**src/rtl/nor_sweep_pkg.sv**
```systemverilog
// nor_sweep_pkg: shared types and fixed widths for the NOR gate sweep controller
package nor_sweep_pkg;
   localparam int VEC_W = 4;
   localparam int OUT_W = 3;
   localparam int NUM_VEC = 16;
   localparam int ERR_CNT_W = 5;
   typedef enum logic [1:0] {IDLE, DRIVE, SAMPLE, DONE} state_t;
endpackage

```
**src/rtl/nor_sweep_ctrl_if.sv**
```systemverilog
// nor_sweep_ctrl_if: control, gate-facing and result signals of the sweep controller
interface nor_sweep_ctrl_if;
   import nor_sweep_pkg::*;
   logic                 start_i;
   logic                 abort_i;
   logic [VEC_W-1:0]     vec_out_o;
   logic [OUT_W-1:0]     dut_out_i;
   logic                 busy_o;
   logic                 done_o;
   logic                 pass_o;
   logic [ERR_CNT_W-1:0] err_cnt_o;
   logic                 err_valid_o;
   logic [VEC_W-1:0]     err_vec_o;
   modport slave (
      input  start_i, abort_i, dut_out_i,
      output vec_out_o, busy_o, done_o, pass_o, err_cnt_o, err_valid_o, err_vec_o
   );
   modport master (
      output start_i, abort_i, dut_out_i,
      input  vec_out_o, busy_o, done_o, pass_o, err_cnt_o, err_valid_o, err_vec_o
   );
endinterface

```
**src/rtl/nor_ref_model.sv**
```systemverilog
// nor_ref_model: expected {e,f,g} of the NOR gate block for vector {d,c,b,a}
module nor_ref_model
   import nor_sweep_pkg::*;
(
   input  logic [VEC_W-1:0] vec_i,
   output logic [OUT_W-1:0] exp_o
);
   logic e, f;
   assign e = ~(vec_i[0] | vec_i[1]);
   assign f = ~(vec_i[2] | vec_i[3]);
   assign exp_o = {e, f, ~(e | f)};
endmodule

```
**src/rtl/nor_sweep_ctrl.sv**
```systemverilog
// nor_sweep_ctrl: clocked self-checking sweep of all 16 NOR inputs; NOR_SWEEP_LOOP_EN repeats sweeps forever
module nor_sweep_ctrl
   import nor_sweep_pkg::*;
#(
   parameter int HOLD_CYCLES = 4
) (
   input  logic             clk,
   input  logic             rst,
   nor_sweep_ctrl_if.slave  bus
);
   localparam int HC_W = $clog2(HOLD_CYCLES) + 1;
`ifdef NOR_SWEEP_LOOP_EN
   localparam bit LOOP = 1'b1;
`else
   localparam bit LOOP = 1'b0;
`endif

   if (HOLD_CYCLES < 1) begin : g_hold_chk
      $error("nor_sweep_ctrl: HOLD_CYCLES must be at least 1");
   end

   state_t               state_q, state_d;
   logic [HC_W-1:0]      hold_cnt_q, hold_cnt_d;
   logic [VEC_W-1:0]     vec_q, vec_d, err_vec_q, err_vec_d;
   logic [ERR_CNT_W-1:0] err_cnt_q, err_cnt_d, cnt_inc;
   logic                 err_valid_q, err_valid_d, pass_q, pass_d, done_q, done_d;
   logic [OUT_W-1:0]     exp_v;
   logic                 last, hold_done, sweep_start, sample, mis;

   nor_ref_model u_model (.vec_i(vec_q), .exp_o(exp_v));

   assign last        = vec_q == VEC_W'(NUM_VEC - 1);
   assign hold_done   = hold_cnt_q == HC_W'(HOLD_CYCLES - 1);
   assign sweep_start = !bus.abort_i && bus.start_i && (state_q == IDLE || state_q == DONE);
   assign sample      = !bus.abort_i && state_q == SAMPLE;
   assign mis         = sample && (bus.dut_out_i != exp_v);
   assign cnt_inc     = (mis && err_cnt_q != ERR_CNT_W'(NUM_VEC)) ? err_cnt_q + 1'b1 : err_cnt_q;

   // state register
   always_ff @(posedge clk or posedge rst) begin
      if (rst) state_q <= IDLE;
      else     state_q <= state_d;
   end

   // next state: abort overrides everything; start only honoured when not busy
   always_comb begin
      state_d = state_q;
      if (bus.abort_i) state_d = IDLE;
      else begin
         case (state_q)
            IDLE, DONE: state_d = bus.start_i ? DRIVE : IDLE;
            DRIVE:      state_d = hold_done ? SAMPLE : DRIVE;
            SAMPLE:     state_d = (last && !LOOP) ? DONE : DRIVE;
            default:    state_d = IDLE;
         endcase
      end
   end

   // datapath next values: vector walk, mismatch recording, pass/done at sweep end
   always_comb begin
      hold_cnt_d  = (state_q == DRIVE && state_d == DRIVE) ? hold_cnt_q + 1'b1 : '0;
      vec_d       = vec_q;
      err_cnt_d   = err_cnt_q;
      err_valid_d = err_valid_q;
      err_vec_d   = err_vec_q;
      pass_d      = pass_q;
      done_d      = sample && last;
      if (bus.abort_i || sweep_start) begin
         vec_d  = '0;
         pass_d = 1'b0;
      end
      if (sweep_start) begin
         err_cnt_d   = '0;
         err_valid_d = 1'b0;
         err_vec_d   = '0;
      end else if (sample) begin
         vec_d       = (last && !LOOP) ? vec_q : vec_q + 1'b1;
         err_cnt_d   = cnt_inc;
         err_valid_d = err_valid_q | mis;
         err_vec_d   = (mis && !err_valid_q) ? vec_q : err_vec_q;
         if (last) begin
            pass_d = cnt_inc == '0;
            if (LOOP) begin
               err_cnt_d   = '0;
               err_valid_d = 1'b0;
               err_vec_d   = '0;
            end
         end
      end
   end

   // datapath registers
   always_ff @(posedge clk or posedge rst) begin
      if (rst) begin
         hold_cnt_q  <= '0;
         vec_q       <= '0;
         err_cnt_q   <= '0;
         err_valid_q <= 1'b0;
         err_vec_q   <= '0;
         pass_q      <= 1'b0;
         done_q      <= 1'b0;
      end else begin
         hold_cnt_q  <= hold_cnt_d;
         vec_q       <= vec_d;
         err_cnt_q   <= err_cnt_d;
         err_valid_q <= err_valid_d;
         err_vec_q   <= err_vec_d;
         pass_q      <= pass_d;
         done_q      <= done_d;
      end
   end

   // outputs
   always_comb begin
      bus.busy_o      = state_q == DRIVE || state_q == SAMPLE;
      bus.done_o      = done_q;
      bus.vec_out_o   = vec_q;
      bus.pass_o      = pass_q;
      bus.err_cnt_o   = err_cnt_q;
      bus.err_valid_o = err_valid_q;
      bus.err_vec_o   = err_vec_q;
   end
endmodule

```
**src/flat_wrapper.sv**
```systemverilog
// flat-port wrapper written by rule: the top's interface ports become plain ports
module nor_sweep_ctrl_flat import nor_sweep_pkg::*;
#(
   parameter int HOLD_CYCLES = 4
)
  (clk, rst, bus_start_i, bus_abort_i, bus_dut_out_i, bus_vec_out_o, bus_busy_o, bus_done_o, bus_pass_o, bus_err_cnt_o, bus_err_valid_o, bus_err_vec_o);
  nor_sweep_ctrl_if bus_i ();
  input  logic clk;
  input  logic rst;
  input wire logic [$bits(bus_i.start_i)-1:0] bus_start_i;
  input wire logic [$bits(bus_i.abort_i)-1:0] bus_abort_i;
  input wire logic [$bits(bus_i.dut_out_i)-1:0] bus_dut_out_i;
  output wire logic [$bits(bus_i.vec_out_o)-1:0] bus_vec_out_o;
  output wire logic [$bits(bus_i.busy_o)-1:0] bus_busy_o;
  output wire logic [$bits(bus_i.done_o)-1:0] bus_done_o;
  output wire logic [$bits(bus_i.pass_o)-1:0] bus_pass_o;
  output wire logic [$bits(bus_i.err_cnt_o)-1:0] bus_err_cnt_o;
  output wire logic [$bits(bus_i.err_valid_o)-1:0] bus_err_valid_o;
  output wire logic [$bits(bus_i.err_vec_o)-1:0] bus_err_vec_o;
  assign bus_i.start_i = bus_start_i;
  assign bus_i.abort_i = bus_abort_i;
  assign bus_i.dut_out_i = bus_dut_out_i;
  assign bus_vec_out_o = bus_i.vec_out_o;
  assign bus_busy_o = bus_i.busy_o;
  assign bus_done_o = bus_i.done_o;
  assign bus_pass_o = bus_i.pass_o;
  assign bus_err_cnt_o = bus_i.err_cnt_o;
  assign bus_err_valid_o = bus_i.err_valid_o;
  assign bus_err_vec_o = bus_i.err_vec_o;
  nor_sweep_ctrl #(.HOLD_CYCLES(HOLD_CYCLES)) u_core (.clk(clk), .rst(rst), .bus(bus_i));
endmodule
```
**config.mk**
```make
export PLATFORM = asap7
export DESIGN_NAME = nor_sweep_ctrl_flat
export DESIGN_NICKNAME = d
export VERILOG_FILES = /design/src/rtl/nor_sweep_pkg.sv /design/src/rtl/nor_sweep_ctrl_if.sv /design/src/rtl/nor_ref_model.sv /design/src/rtl/nor_sweep_ctrl.sv /design/src/flat_wrapper.sv
export SDC_FILE = /design/constraint.sdc
export NUM_CORES = 1
export LEC_CHECK = 0
export ABC_AREA = 1
export BUFFER_PORTS_ARGS = -buffer_cell BUFx3_ASAP7_75t_R
export CAP_MARGIN = 25
export CELL_PAD_IN_SITES_DETAIL_PLACEMENT = 0
export CELL_PAD_IN_SITES_GLOBAL_PLACEMENT = 1
export CORE_ASPECT_RATIO = 0.6
export CORE_MARGIN = 1
export CORE_UTILIZATION = 40
export CORNER = TC
export CTS_CLUSTER_SIZE = 8
export DETAILED_ROUTE_END_ITERATION = 7
export HOLD_SLACK_MARGIN = 12.0
export PLACE_DENSITY = 0.88
export SYNTH_ARGS = -nofsm -noshare
export SYNTH_HDL_FRONTEND = slang
export SYNTH_SLANG_ARGS = --single-unit
export TNS_END_PERCENT = 50
```
**constraint.sdc**
```tcl
# times in ps, capacitances in fF
create_clock -name clk -period 255 [get_ports clk]
set_input_delay 0 -clock clk [delete_from_list [all_inputs] [get_ports clk]]
set_output_delay 0 -clock clk [all_outputs]
set_load 2 [all_outputs]
```
# Word level (Yosys, flattened, before mapping)
# Index checks and enable logic that the tools add are counted.
[totals] out_inout_bits=17 elab_cells=68 reg_bits=21 input_bits=7
[classes] eq_ne=9 n_reduce_logical=19 bitwise=7 mux=22 n_addsub=3
[op_table] cell="4-bit two-way mux" n=7
[op_table] cell="5-bit two-way mux" n=3
[op_table] cell="1-bit logical AND" n=8
[op_table] cell="1-bit two-way mux" n=7
[op_table] cell="2-bit two-way mux" n=3
[op_table] cell="2-bit one-hot mux with 3 select lines" n=1
[op_table] cell="5-bit by 1-bit adder with 5-bit output, second input constant" n=1
[op_table] cell="5-bit zero test" n=1
[op_table] cell="5-bit != test, second input constant" n=1
[op_table] cell="4-bit by 1-bit adder with 4-bit output, second input constant" n=1
[op_table] cell="2-bit by 1-bit == test with 1-bit output, second input constant" n=2
[op_table] cell="2-bit == test, second input constant" n=2
[op_table] cell="4-bit == test, second input constant" n=1
[op_table] cell="1-bit OR" n=4
[op_table] cell="2-bit nonzero test" n=2
[op_table] cell="3-bit by 1-bit adder with 3-bit output, second input constant" n=1
[op_table] cell="3-bit by 2-bit == test with 1-bit output, second input constant" n=1
[op_table] cell="1-bit logical OR" n=3
[op_table] cell="3-bit two-way mux" n=1
[op_table] cell="3-bit != test" n=1
[op_table] cell="3-bit != test, second input constant" n=1
[op_table] cell="1-bit NOT" n=3
[op_table] cell="1-bit zero test" n=2
[op_table] cell="2-bit zero test" n=1
[op_table] cell="other kinds (2)" n=2

# Depth between registers and ports, before layout
# Gate-level depths: netlist (run 1).
[depth] depth_word=12 ltp_mapped=9 depth_no_buf=9

# By module
# From an unflattened synthesis (run 1), not the netlist that was laid out.
[unflattened] cells_unflattened=124 area_unflattened_um2=18.108
[modules_own_cells] mod="nor_sweep_ctrl" seq_area_each_um2=7.961 n_inst=1 area_each_um2=17.525 cells_per_inst=119
[modules_own_cells] mod="nor_ref_model" seq_area_each_um2=0.000 n_inst=1 area_each_um2=0.583 cells_per_inst=5

# Worst setup path before layout (run 1)
# OpenSTA, ideal clock, no wires.
[synth_path] kind="register to register" from="register u_core.vec_q[2], in the netlist u_core.bus.vec_out_o[2]" to="register u_core.pass_q, in the netlist u_core.bus.pass_o" setup_time_ps=23.5 n_path_buf=0 t_arrival_ps=253.3 period_less_slack_ps=276.7 t_required_ps=231.5 stages_incl_launch_ff=9 slack_ps=-21.7 cell_sequence="DFFASRHQNx1 NAND2x2 XOR2x1 NOR2x1 AOI21x1 NAND2x1 XOR2x2 NAND3x1 OAI21x1"
[synth_between] elab_chain_len=12 word_cells_on_any_way=13 classes_between="eq/ne: 2; mux: 4; bitwise: 4; reduce/logical: 3"
[synth_lines] item="start: declaration" line="nor_sweep_ctrl.sv:24" text="logic [VEC_W-1:0] vec_q, vec_d, err_vec_q, err_vec_d;"
[synth_lines] item="start signal: assignment" line="nor_sweep_ctrl.sv:104" text="vec_q <= vec_d;"
[synth_lines] item="1-bit OR" line="nor_ref_model.sv:10" text="assign f = ~(vec_i[2] | vec_i[3]);"
[synth_lines] item="1-bit NOT" line="nor_ref_model.sv:10"
[synth_lines] item="1-bit OR" line="nor_ref_model.sv:11" text="assign exp_o = {e, f, ~(e | f)};"
[synth_lines] item="1-bit NOT" line="nor_ref_model.sv:11"
[synth_lines] item="3-bit != test" line="nor_sweep_ctrl.sv:36" text="assign mis = sample && (bus.dut_out_i != exp_v);"
[synth_lines] item="1-bit logical AND" line="nor_sweep_ctrl.sv:36"
[synth_lines] item="1-bit logical AND" line="nor_sweep_ctrl.sv:37" text="assign cnt_inc = (mis && err_cnt_q != ERR_CNT_W'(NUM_VEC)) ? err_cnt_q + 1'b1 : err_cnt_q;"
[synth_lines] item="5-bit two-way mux" line="nor_sweep_ctrl.sv:37"
[synth_lines] item="5-bit zero test" line="nor_sweep_ctrl.sv:82" text="pass_d = cnt_inc == '0;"
[synth_lines] item="1-bit two-way mux (*)" line="nor_sweep_ctrl.sv:81" text="if (last) begin"
[synth_lines] item="1-bit two-way mux (*)" line="nor_sweep_ctrl.sv:76" text="end else if (sample) begin"
[synth_lines] item="1-bit two-way mux (*)" line="nor_sweep_ctrl.sv:72" text="if (sweep_start) begin"
[synth_lines] item="net u_core.pass_d" line="nor_sweep_ctrl.sv:26" text="logic err_valid_q, err_valid_d, pass_q, pass_d, done_q, done_d;"
[synth_lines] item="end signal: assignment" line="nor_sweep_ctrl.sv:108" text="pass_q <= pass_d;"
[synth_lines] item="end: declaration" line="nor_sweep_ctrl.sv:26"
# Mark *: on every way through the listed nets, which the timed path passes. The rest lies on a longest branch.
# A chain may end at the register's enable or synchronous reset.

# Final worst setup path (run 1)
[layout_path] from="register u_core.vec_q[1], in the netlist u_core.bus.vec_out_o[1]" to="register u_core.pass_q, in the netlist u_core.bus.pass_o"
[layout_between] elab_chain_len=12 word_cells_on_any_way=13 classes_between="eq/ne: 2; mux: 4; bitwise: 4; reduce/logical: 3"
[layout_lines] item="1-bit OR" line="nor_ref_model.sv:9" text="assign e = ~(vec_i[0] | vec_i[1]);"
[layout_lines] item="1-bit NOT" line="nor_ref_model.sv:9"
[layout_lines] item="1-bit OR" line="nor_ref_model.sv:11"
[layout_lines] item="1-bit NOT" line="nor_ref_model.sv:11"
[layout_lines] item="3-bit != test" line="nor_sweep_ctrl.sv:36"
[layout_lines] item="1-bit logical AND" line="nor_sweep_ctrl.sv:36"
[layout_lines] item="1-bit logical AND" line="nor_sweep_ctrl.sv:37"
[layout_lines] item="5-bit two-way mux" line="nor_sweep_ctrl.sv:37"
[layout_lines] item="5-bit zero test" line="nor_sweep_ctrl.sv:82"
[layout_lines] item="1-bit two-way mux (*)" line="nor_sweep_ctrl.sv:81"
[layout_lines] item="1-bit two-way mux (*)" line="nor_sweep_ctrl.sv:76"
[layout_lines] item="1-bit two-way mux (*)" line="nor_sweep_ctrl.sv:72"
[layout_lines] item="net u_core.pass_d" line="nor_sweep_ctrl.sv:26"
# Marks and branches as above.

==> results of run 1 <==
==> layout make-up <==
type / count / area (µm²)
clock buffers: 4 / 0.292
fillers: 240 / 19.3
inverters: 35 / 1.62
multi-input cells: 80 / 9.11
flip-flops and latches: 21 / 7.96
well taps: 38 / 1.11
tie cells: 21 / 0.919
repair buffers: 54 / 4.61
==> what timing repair did <==
item | 4_1_cts | 5_1_grt
endpoints found under the hold margin | 36 | 0
setup buffers | 1 | 3
gates resized for setup | 4 | 0
hold buffers | 8 | 0
gates cloned | 0 | 0
pin swaps | 8 | 4
endpoints found under the setup margin | 11 | 11
==> metrics by stage <==
step | area (µm²) | utilization (%)
finish | 25.6 | 57.1
global route | 25.6 | 57.1
CTS | 25.4 | 56.5
detailed placement | 24.2 | 54.0
global placement | 24.2 | 54.0
floorplan | 19.6 | -
==> power by group <==
part           switching [µW]  leakage, µW  total (µW)  internal, µW
clock network            29.5     0.000273        45.5          16.0
registers               0.594      0.00298        54.3          53.7
logic                    11.8       0.0204        20.2          8.38
==> cells by family after synthesis <==
family,count (synthesis)
compound gates,22
flops,21
simple gates,50
buf+inv,36
other cells,1
xor+xnor,8
==> per-layer routing <==
metal  up-vias  wire [µm]
M2         766        156
M3          77        163
M6           0          0
M7           -          0
M1         553          -
M4          17         32
M5           0         14
==> worst max-delay path: cells and delay by family (launching register included) <==
kind | cells | cell delay, ps
AND/OR/NAND/NOR | 3 | 60
AO/OA/AOI/OAI | 4 | 77
flip-flops | 1 | 76
buffers and inverters | 1 | 25
XOR/XNOR | 1 | 28
==> final timing paths <==
kind,to,from,slack [ps]
worst max-delay path,u_core.bus.pass_o$_DFF_PP0_,u_core.bus.vec_out_o[1]$_DFFE_PP0P_,-26
worst min-delay path,u_core.bus.vec_out_o[3]$_DFFE_PP0P_,bus_start_i,15
worst max register to register,u_core.bus.pass_o$_DFF_PP0_,u_core.bus.vec_out_o[1]$_DFFE_PP0P_,-26
worst min register to register,u_core.bus.err_vec_o[0]$_DFFE_PP0P_,u_core.bus.err_vec_o[0]$_DFFE_PP0P_,67
max in group asynchronous,u_core.bus.err_cnt_o[1]$_DFFE_PP0P_,rst,198
min in group asynchronous,u_core.bus.vec_out_o[0]$_DFFE_PP0P_,rst,25
==> synthesized netlist by cell type <==
cell type / instances / share of area, %
AND2x2: 6 / 2.8
OAI21x1: 7 / 4.4
NAND2x1: 10 / 4.7
AO22x2: 4 / 3.1
AND5x1: 1 / 0.62
AO21x1: 4 / 1.9
AO32x1: 1 / 0.62
TIEHIx1: 1 / 0.23
XOR2x1: 1 / 0.94
NOR2x2: 1 / 0.78
AND3x4: 1 / 1.1
NOR3x1: 1 / 0.86
NAND2x2: 3 / 2.3
XOR2x2: 6 / 5.2
INVx1: 31 / 7.3
NOR2x1: 13 / 6.1
BUFx3: 1 / 0.47
OA21x2: 2 / 1.1
AND3x1: 4 / 1.9
OR3x1: 2 / 0.94
INVx2: 4 / 1.2
AND3x2: 1 / 0.55
OR2x2: 2 / 0.94
DFFASRHQNx1: 21 / 43
AND4x1: 1 / 0.55
NAND3x1: 4 / 3.4
AOI21x1: 4 / 2.5
XNOR2x1: 1 / 0.94
==> flip-flops by register name, indices dropped and copies added (netlist names) <==
register / flops
u_core.bus.err_cnt_o: 5
u_core.bus.err_vec_o: 4
u_core.bus.vec_out_o: 4
u_core.hold_cnt_q: 3
u_core.state_q: 2
u_core.bus.done_o: 1
u_core.bus.err_valid_o: 1
u_core.bus.pass_o: 1
==> impl_results.md, run 1 <==
* Status: finished, violations left
* Failing checks: setup timing
* XOR/XNOR Fraction of Synth Area at 7.03%
* M2 usage at approximately 14%
* RePlAce Congestion at a little over 0.5
* M4 Usage GRT at ~2.9%
* GRT overflow at 0
* GRT Resource Usage Total at a little over 6%
* First-pass GRT wire length at approximately 600 µm
* Worst EP required at 289 ps
* Synth Warn # at 1
* Synth Area per Inst at ~0.14 µm²
* Die footprint at 78.9 µm²
* CTS Buffer Depth at 2
* Slowest CP cell: DFFASRHQNx1
* Commonest cells after routing, fill and taps aside: BUFx3, INVx1, DFFASRHQNx1, TIEHIx1, NOR2x1
* Clk Latency, worst-skew pair at between 40 and 50 ps
* Row count at 19
* 1st-iter DRT viols at 48
* CTS tree: done
* H-tree lvl count at 1
* FMAX at 3.56 GHz
* Die span in y at roughly 7.3 µm
* WS Path Type: flip-flop to flip-flop
* Initial Utilization at 41.6%
* Max Cap Viol at 0
* CTS clk-pin slew, worst paths at about 37 ps
* Max incr delay on CP at between 70 and 80 ps
* Ant. Diodes at 0
* Hpwl dp at between 300 and 400 µm
* Min cycle time layout at approximately 280 ps
* Critical path startpoint category: flip-flop
* Sequential area share after synthesis at a little over two fifths
* Adder-Cell Fraction of Synth Area at 0%
* Clock skew at roughly 5.4 ps
* Die Wd at roughly 11 µm
* Slew at the pin closest to its max-slew limit at about 180 ps
* Main combinational cell family by area after synthesis: simple AND/OR/NAND/NOR gates
* Simple-gate share of the synthesized area at 27.6%
* Fin Setup TNS at -179 ps
* Total power draw at ~120 µW
* Grt M3 use at a little under an eighth
* Placement Setup Slack at -30.8 ps
* Cts bufs inserted at 3
* Via-to-Cell Ratio at 5.58
* Post-route clock period utilization at 110%
* Distinct cells, synth at 28
* Fin. max-slew vios at 0
* Global routing's busiest layer: M2
* Leak pwr at 0.0237 µW
* Commonest non-fill, non-tap cell in the layout: BUFx3
* Via count at 1413
* Syn Inst Count at around 140
* RSZ-0062 raised after global routing: true
* Placed Cells incl. Taps at 237
* Layout cell share with drive strength beyond 1 at between 40% and 50%
* Worst Hold Class: primary input to flip-flop
* Clock root cell: BUFx2
* Slew HR at a little over two fifths
* Final Setup Violations at 10
* Cell Pwr Density at about 4700 nW/µm²
* CP dominant cell by count: OAI21x1
* Area grow syn2layout at 37.2%
* Drt drc at 0
* Nets at between 200 and 250
* Compound-Gate Fraction of Synth Area at between 10% and 20%
* Flops & latches, synth at 21
* Pre-antenna DRT Iters at 2
* CP Max Fanout at 6
* Ports at 24
* Cells on worst reg2reg path at 9
* Worst setup EP type: flip-flop
* Worst Path Arrival at ~320 ps
* Worst vdd rail ir drop at ~2 mV
* Non-filler cells, final at between 200 and 300
* Per-cell routed wire length at between 1 and 1.5 µm
* Port bufs at 23
* Routed wire length at 367 µm
* Largest net degree at the start of global routing at 22
* Core Box Area at roughly 45 µm²
* Critical Path, Cell by Cell: NAND2x2 -> BUFx3 -> NAND2x1 -> XOR2x2 -> OAI21x1 -> NOR2x1 -> AOI21x1 -> OAI21x1 -> OAI21x1
* Mapped Area at 18.7 µm²
* Final hold viol count at 0
* Hold Path Depth at 5
* WHS at roughly 15 ps
* Worst setup margin at -26.1 ps
* Final antenna-violating net count at 0
* Number of global-route vias before repair at 1346
* Clock sinks at 21
No activity file was read; power rests on OpenSTA's default activity.
==> inputs of run 2 (changes only) <==
- RECOVER_POWER: unset -> 25
==> run 2 against run 1 <==
  * The run still ends with setup timing unresolved
  * Power about the same
  * First-iteration DRC count did not move
  * Combinational power about the same
  * Critical path type unchanged
==> impl_results.md, run 2 (synthesized netlist as in run 1, its figures left out) <==
* Final Setup Violations at 10
* Total power draw at between 100 and 150 µW
* Critical path startpoint category: flip-flop
* Worst vdd rail ir drop at 1.96 mV
* CTS Buffer Depth at 2
* Clock sinks at 21
* Reg power frac at approximately 45%
* Clock skew at 5.35 ps
* Worst setup EP type: flip-flop
* First-pass GRT wire length at between 500 and 600 µm
* CTS clk-pin slew, worst paths at around 37 ps
* Clock power frac at between 30% and 40%
* RePlAce Congestion at a little over 0.5
* Switch share at 34.9%
* 1st-iter DRT viols at 48
* Commonest cells after routing, fill and taps aside: BUFx3, INVx1, DFFASRHQNx1, TIEHIx1
* CP dominant cell by count: OAI21x1
* Failing checks: setup timing
* Nets at between 200 and 250
* Port bufs at 23
* Ant. Diodes at 0
* Fin. max-slew vios at 0
* Logic pwr share at about 17%
* Die span in y at 7.29 µm
* Clk Latency, worst-skew pair at just under 50 ps
* Worst Path Arrival at 315 ps
* Via-to-Cell Ratio at roughly 5.6
* Worst Hold Class: primary input to flip-flop
* P_sw at ~42 µW
* Number of global-route vias before repair at around 1300
* H-tree lvl count at 1
* Row count at 19
* Cts bufs inserted at 3
* Max incr delay on CP at 76 ps
* Largest register FFs at 5
* Worst setup margin at -26.1 ps
* Max Cap Viol at 0
* Commonest non-fill, non-tap cell in the layout: BUFx3
* RSZ-0062 raised after global routing: true
* Via count at 1413
* Ports at 24
* Routed wire length at about 370 µm
* Pre-antenna DRT Iters at 2
* Critical Path, Cell by Cell: NAND2x2 -> BUFx3 -> NAND2x1 -> XOR2x2 -> OAI21x1 -> NOR2x1 -> AOI21x1 -> OAI21x1 -> OAI21x1
* Drt drc at 0
* Clock root cell: BUFx2
* Worst EP required at a little under 300 ps
* GRT overflow at 0
* Slowest CP cell: DFFASRHQNx1
* WHS at ~15 ps
* Post-route clock period utilization at 110%
* Core Box Area at around 45 µm²
* Die footprint at 78.9 µm²
* Cell Pwr Density at 4680 nW/µm²
* FF-to-FF setup slack at -26 ps
* Slew at the pin closest to its max-slew limit at 180 ps
* CP Max Fanout at 6
* Min cycle time layout at about 280 ps
* Die Wd at roughly 11 µm
* CTS tree: done
* Final antenna-violating net count at 0
* Hpwl dp at about 300 µm
* Status: finished, violations left
* WS Path Type: flip-flop to flip-flop
* Slew HR at 43.9%
* Largest net degree at the start of global routing at 22
* Final hold viol count at 0
* Finished Core Util at 57.1%
* Leak pwr at 0.0236 µW
* Per-cell routed wire length at approximately 1.5 µm
* GRT Resource Usage Total at roughly 6.1%
* Area grow syn2layout at 37.1%
* Internal power at 78.0 µW
* Initial Utilization at 41.6%
* Layout cell share with drive strength beyond 1 at between 40% and 50%
* FMAX at roughly 3.6 GHz
==> run 2: cell count changes in the layout (fill, tap and decap cells not counted) <==
cell	change
BUFx2	+1
BUFx3	-1
==> run 2: metal layers <==
metal	vias to the layer above	GRT usage (%)	wire, µm
M7	-	0	0
M2	766	14.5	156
M6	0	0	0
M4	17	2.86	32
M3	77	11.3	163
M1	553	-	-
M5	0	1.43	14
==> run 2: per-stage QoR <==
stage	instance area, µm²	setup slack (ps)	cells	TNS [ps]
5_1_grt	25.6	-34.5	253	-242
2_1_floorplan	19.6	-19.0	158	-19.0
6_report	25.6	-26.1	253	-179
4_1_cts	25.4	-31.1	250	-232
3_3_place_gp	24.2	-22.3	237	-149
3_5_place_dp	24.2	-30.8	237	-221
==> run 2: final cells by class <==
class	instances	area [µm²]
clock buffer	4	0.292
fill	241	19.3
inverter	35	1.62
multi-input combinational	80	9.11
sequential	21	7.96
tap	38	1.11
tie	21	0.919
timing repair buffer	54	4.59
==> run 2: worst paths after layout <==
path / startpoint / end / cells past startpoint
setup / recovery: u_core.bus.vec_out_o[1]$_DFFE_PP0P_ / u_core.bus.pass_o$_DFF_PP0_ / 9
hold / removal: bus_start_i / u_core.bus.vec_out_o[3]$_DFFE_PP0P_ / 5
setup reg to reg: u_core.bus.vec_out_o[1]$_DFFE_PP0P_ / u_core.bus.pass_o$_DFF_PP0_ / 9
hold reg to reg: u_core.bus.err_vec_o[0]$_DFFE_PP0P_ / u_core.bus.err_vec_o[0]$_DFFE_PP0P_ / 2
max in group asynchronous: rst / u_core.bus.err_cnt_o[1]$_DFFE_PP0P_ / 4
min in group asynchronous: rst / u_core.bus.vec_out_o[0]$_DFFE_PP0P_ / 4
==> run 2: power by group through the flow <==
stage | clock [µW] | sequential (µW) | combinational, µW
6_report | 45.5 | 54.3 | 20.1
5_1_grt | 48.7 | 54.3 | 21.3
4_1_cts | 46.5 | 54.3 | 20.2
3_5_place_dp | 0 | 56.3 | 17.9
3_3_place_gp | 0 | 56.3 | 17.7
2_1_floorplan | 0 | 56.3 | 12.6
==> run 2: critical path, delay by kind of cell (launching register included) <==
kind / cells / cell delay, ps
and+or+nand+nor: 3 / 60
xor gates and xnor gates: 1 / 28
AOI/OAI and AO/OA: 4 / 77
DFF: 1 / 76
buffers and inverters: 1 / 25
==> run 2: timing repair <==
item,in CTS,in global routing
hold endpoints to repair,36,0
setup endpoints to repair,11,11
pin swaps,8,4
gates resized for setup,4,0
setup buffers,1,3
hold buffers,8,0
==> inputs of run 3 (changes only) <==
==> constraint.sdc (replaced) <==
# times in ps, capacitances in fF
create_clock -name clk -period 255 [get_ports clk]
set_input_delay 25.5 -clock clk [delete_from_list [all_inputs] [get_ports clk]]
set_output_delay 25.5 -clock clk [all_outputs]
set_load 2 [all_outputs]
==> run 3 against run 2 <==
  * The flow still finishes with violations (setup timing)
  * Combinational power is 6% lower
  * Via count is 1.3% lower
  * Clock skew is 0.14 ps higher
  * Power is 1.0% lower
  * First-iteration DRC count is 17% lower
  * Non-clock buffer count is 5 lower
  * Register-to-register slack hardly changed
  * Flip-flop and latch count stayed put
  * Critical path depth stayed put
  * Worst hold slack better by 2.5 ps
  * Cell area is 1.4% lower
  * Critical path type unchanged
==> impl_results.md, run 3 (synthesized netlist as in run 1, its figures left out) <==
* Status: finished, violations left
* Failing checks: setup timing
* Non-filler cells, final at roughly 250
* Fin. max-slew vios at 0
* Per-cell routed wire length at ~1.5 µm
* Ant. Diodes at 0
* Area grow syn2layout at 35.1%
* Routed wire length at 365 µm
* Max incr delay on CP at approximately 76 ps
* Via-to-Cell Ratio at approximately 5.6
* M2 Wirelength at between 150 and 200 µm
* Fin Setup TNS at -184 ps
* CTS tree: done
* H-tree lvl count at 1
* Hpwl dp at 301 µm
* Placed Cells incl. Taps at approximately 240
* FMAX at roughly 3.5 GHz
* Row count at 19
* CP dominant cell by count: OAI21x1
* Cell Pwr Density at between 4000 and 5000 nW/µm²
* First-pass GRT wire length at about 590 µm
* Slew at the pin closest to its max-slew limit at between 150 and 200 ps
* Worst Hold Class: primary input to flip-flop
* Port bufs at 23
* Cts bufs inserted at 3
* Ports at 24
* WS Path Type: flip-flop to flip-flop
* Initial Utilization at between 40% and 50%
* Final antenna-violating net count at 0
* GRT Resource Usage Total at 6.07%
* Worst setup EP type: flip-flop
* M4 wire length at roughly 30 µm
* Filler Cell Count at about 240
* Largest register FFs at 5
* Final hold viol count at 0
* GRT overflow at 0
* Worst setup margin at -27.1 ps
* Largest net degree at the start of global routing at 22
* Commonest non-fill, non-tap cell in the layout: BUFx3
* Via count at 1395
* Core Box Area at 44.9 µm²
* Clock root cell: BUFx2
* Routed wl M3 at between 150 and 200 µm
* Critical path startpoint category: flip-flop
* RePlAce Congestion at between 0.5 and 0.6
* WHS at about 17 ps
* CP Max Fanout at 6
* Worst EP required at ~290 ps
* CTS Buffer Depth at 2
* Min cycle time layout at 282 ps
* Layout cell share with drive strength beyond 1 at 41.0%
* Clk Latency, worst-skew pair at between 40 and 50 ps
* Design area at roughly 25 µm²
* Worst path top cell family by delay: compound AO/OA/AOI/OAI gates
* Leak pwr at between 0.02 and 0.025 µW
* Number of global-route vias before repair at 1326
* Finished Core Util at 56.2%
* Die footprint at 78.9 µm²
* Clock sinks at 21
* 1st-iter DRT viols at 40
* Drt drc at 0
* Placed Area at about 24 µm²
* Critical Path, Cell by Cell: NAND2x2 -> BUFx3 -> NAND2x1 -> XOR2x2 -> OAI21x1 -> NOR2x1 -> AOI21x1 -> OAI21x1 -> OAI21x1
* Nets at about 220
* Die Wd at about 11 µm
* Worst Path Arrival at 316 ps
* Commonest cells after routing, fill and taps aside: BUFx3, INVx1, DFFASRHQNx1, TIEHIx1, NOR2x1
* Max Cap Viol at 0
* Post-route clock period utilization at 111%
* Clock skew at 5.49 ps
* Worst vdd rail ir drop at 1.96 mV
* Slowest CP cell: DFFASRHQNx1
* Die span in y at 7.29 µm
* Pre-antenna DRT Iters at 2
* Critical path buffers and inverters at 1
* RSZ-0062 raised after global routing: true
* Slew HR at 43.7%
* CTS clk-pin slew, worst paths at between 30 and 40 ps
* Final Setup Violations at 10
==> run 3: cell count changes in the layout (fill, tap and decap cells not counted), sizes merged <==
cell / delta
BUF: -5
==> run 3: power breakdown <==
| part | total (µW) | switching [µW] | internal (µW) |
|---|---|---|---|
| sequential | 54.3 | 0.589 | 53.7 |
| clock | 45.6 | 29.5 | 16.0 |
| combinational | 18.8 | 11.5 | 7.32 |
==> run 3: final timing paths <==
kind,startpoint,to,slack (ps),cells after the start
max in group asynchronous,rst,u_core.bus.err_cnt_o[1]$_DFFE_PP0P_,206,2
worst min register to register,u_core.bus.err_vec_o[0]$_DFFE_PP0P_,u_core.bus.err_vec_o[0]$_DFFE_PP0P_,67,2
worst max register to register,u_core.bus.vec_out_o[1]$_DFFE_PP0P_,u_core.bus.pass_o$_DFF_PP0_,-27,9
min in group asynchronous,rst,u_core.state_q[1]$_DFF_PP0_,18,2
worst max-delay path,u_core.bus.vec_out_o[1]$_DFFE_PP0P_,u_core.bus.pass_o$_DFF_PP0_,-27,9
worst min-delay path,bus_abort_i,u_core.state_q[1]$_DFF_PP0_,17,4
==> run 3: what timing repair did <==
item | in CTS | in global routing
endpoints found under the hold margin | 2 | 0
hold buffers | 3 | 0
pin swaps | 8 | 4
setup buffers | 1 | 3
resized for setup | 4 | 0
endpoints found under the setup margin | 11 | 11
==> run 3: final cells by class <==
| cell class | count | area (µm²) | share of cell area, % |
|---|---|---|---|
| multi-input cells | 80 | 9.11 | 36.1 |
| flip-flops and latches | 21 | 7.96 | 31.5 |
| repair buffers | 49 | 4.23 | 16.8 |
| inverters | 35 | 1.62 | 6.41 |
| well taps | 38 | 1.11 | 4.39 |
| tie cells | 21 | 0.919 | 3.64 |
| clock buffers | 4 | 0.292 | 1.16 |
==> run 3: routing by layer <==
layer	share of wire (%)	vias to the layer above	global-route usage, %
M7	0	-	0
M2	43	772	14.4
M3	44	63	11.1
M4	8.2	17	2.86
M1	-	543	-
M5	3.8	0	1.43
M6	0	0	0
==> run 3: worst min-delay path: cells and delay by family <==
family | cells | cell delay, ps
buffers and inverters | 3 | 50
AOI/OAI and AO/OA | 1 | 9
==> run 3: metrics by stage <==
stage	setup WS, ps	power (µW)
after detailed placement	-30.8	74.2
after global placement	-22.3	74.0
after floorplan	-19.0	68.9
final	-27.1	119
after CTS	-31.1	120
after global routing	-34.5	123
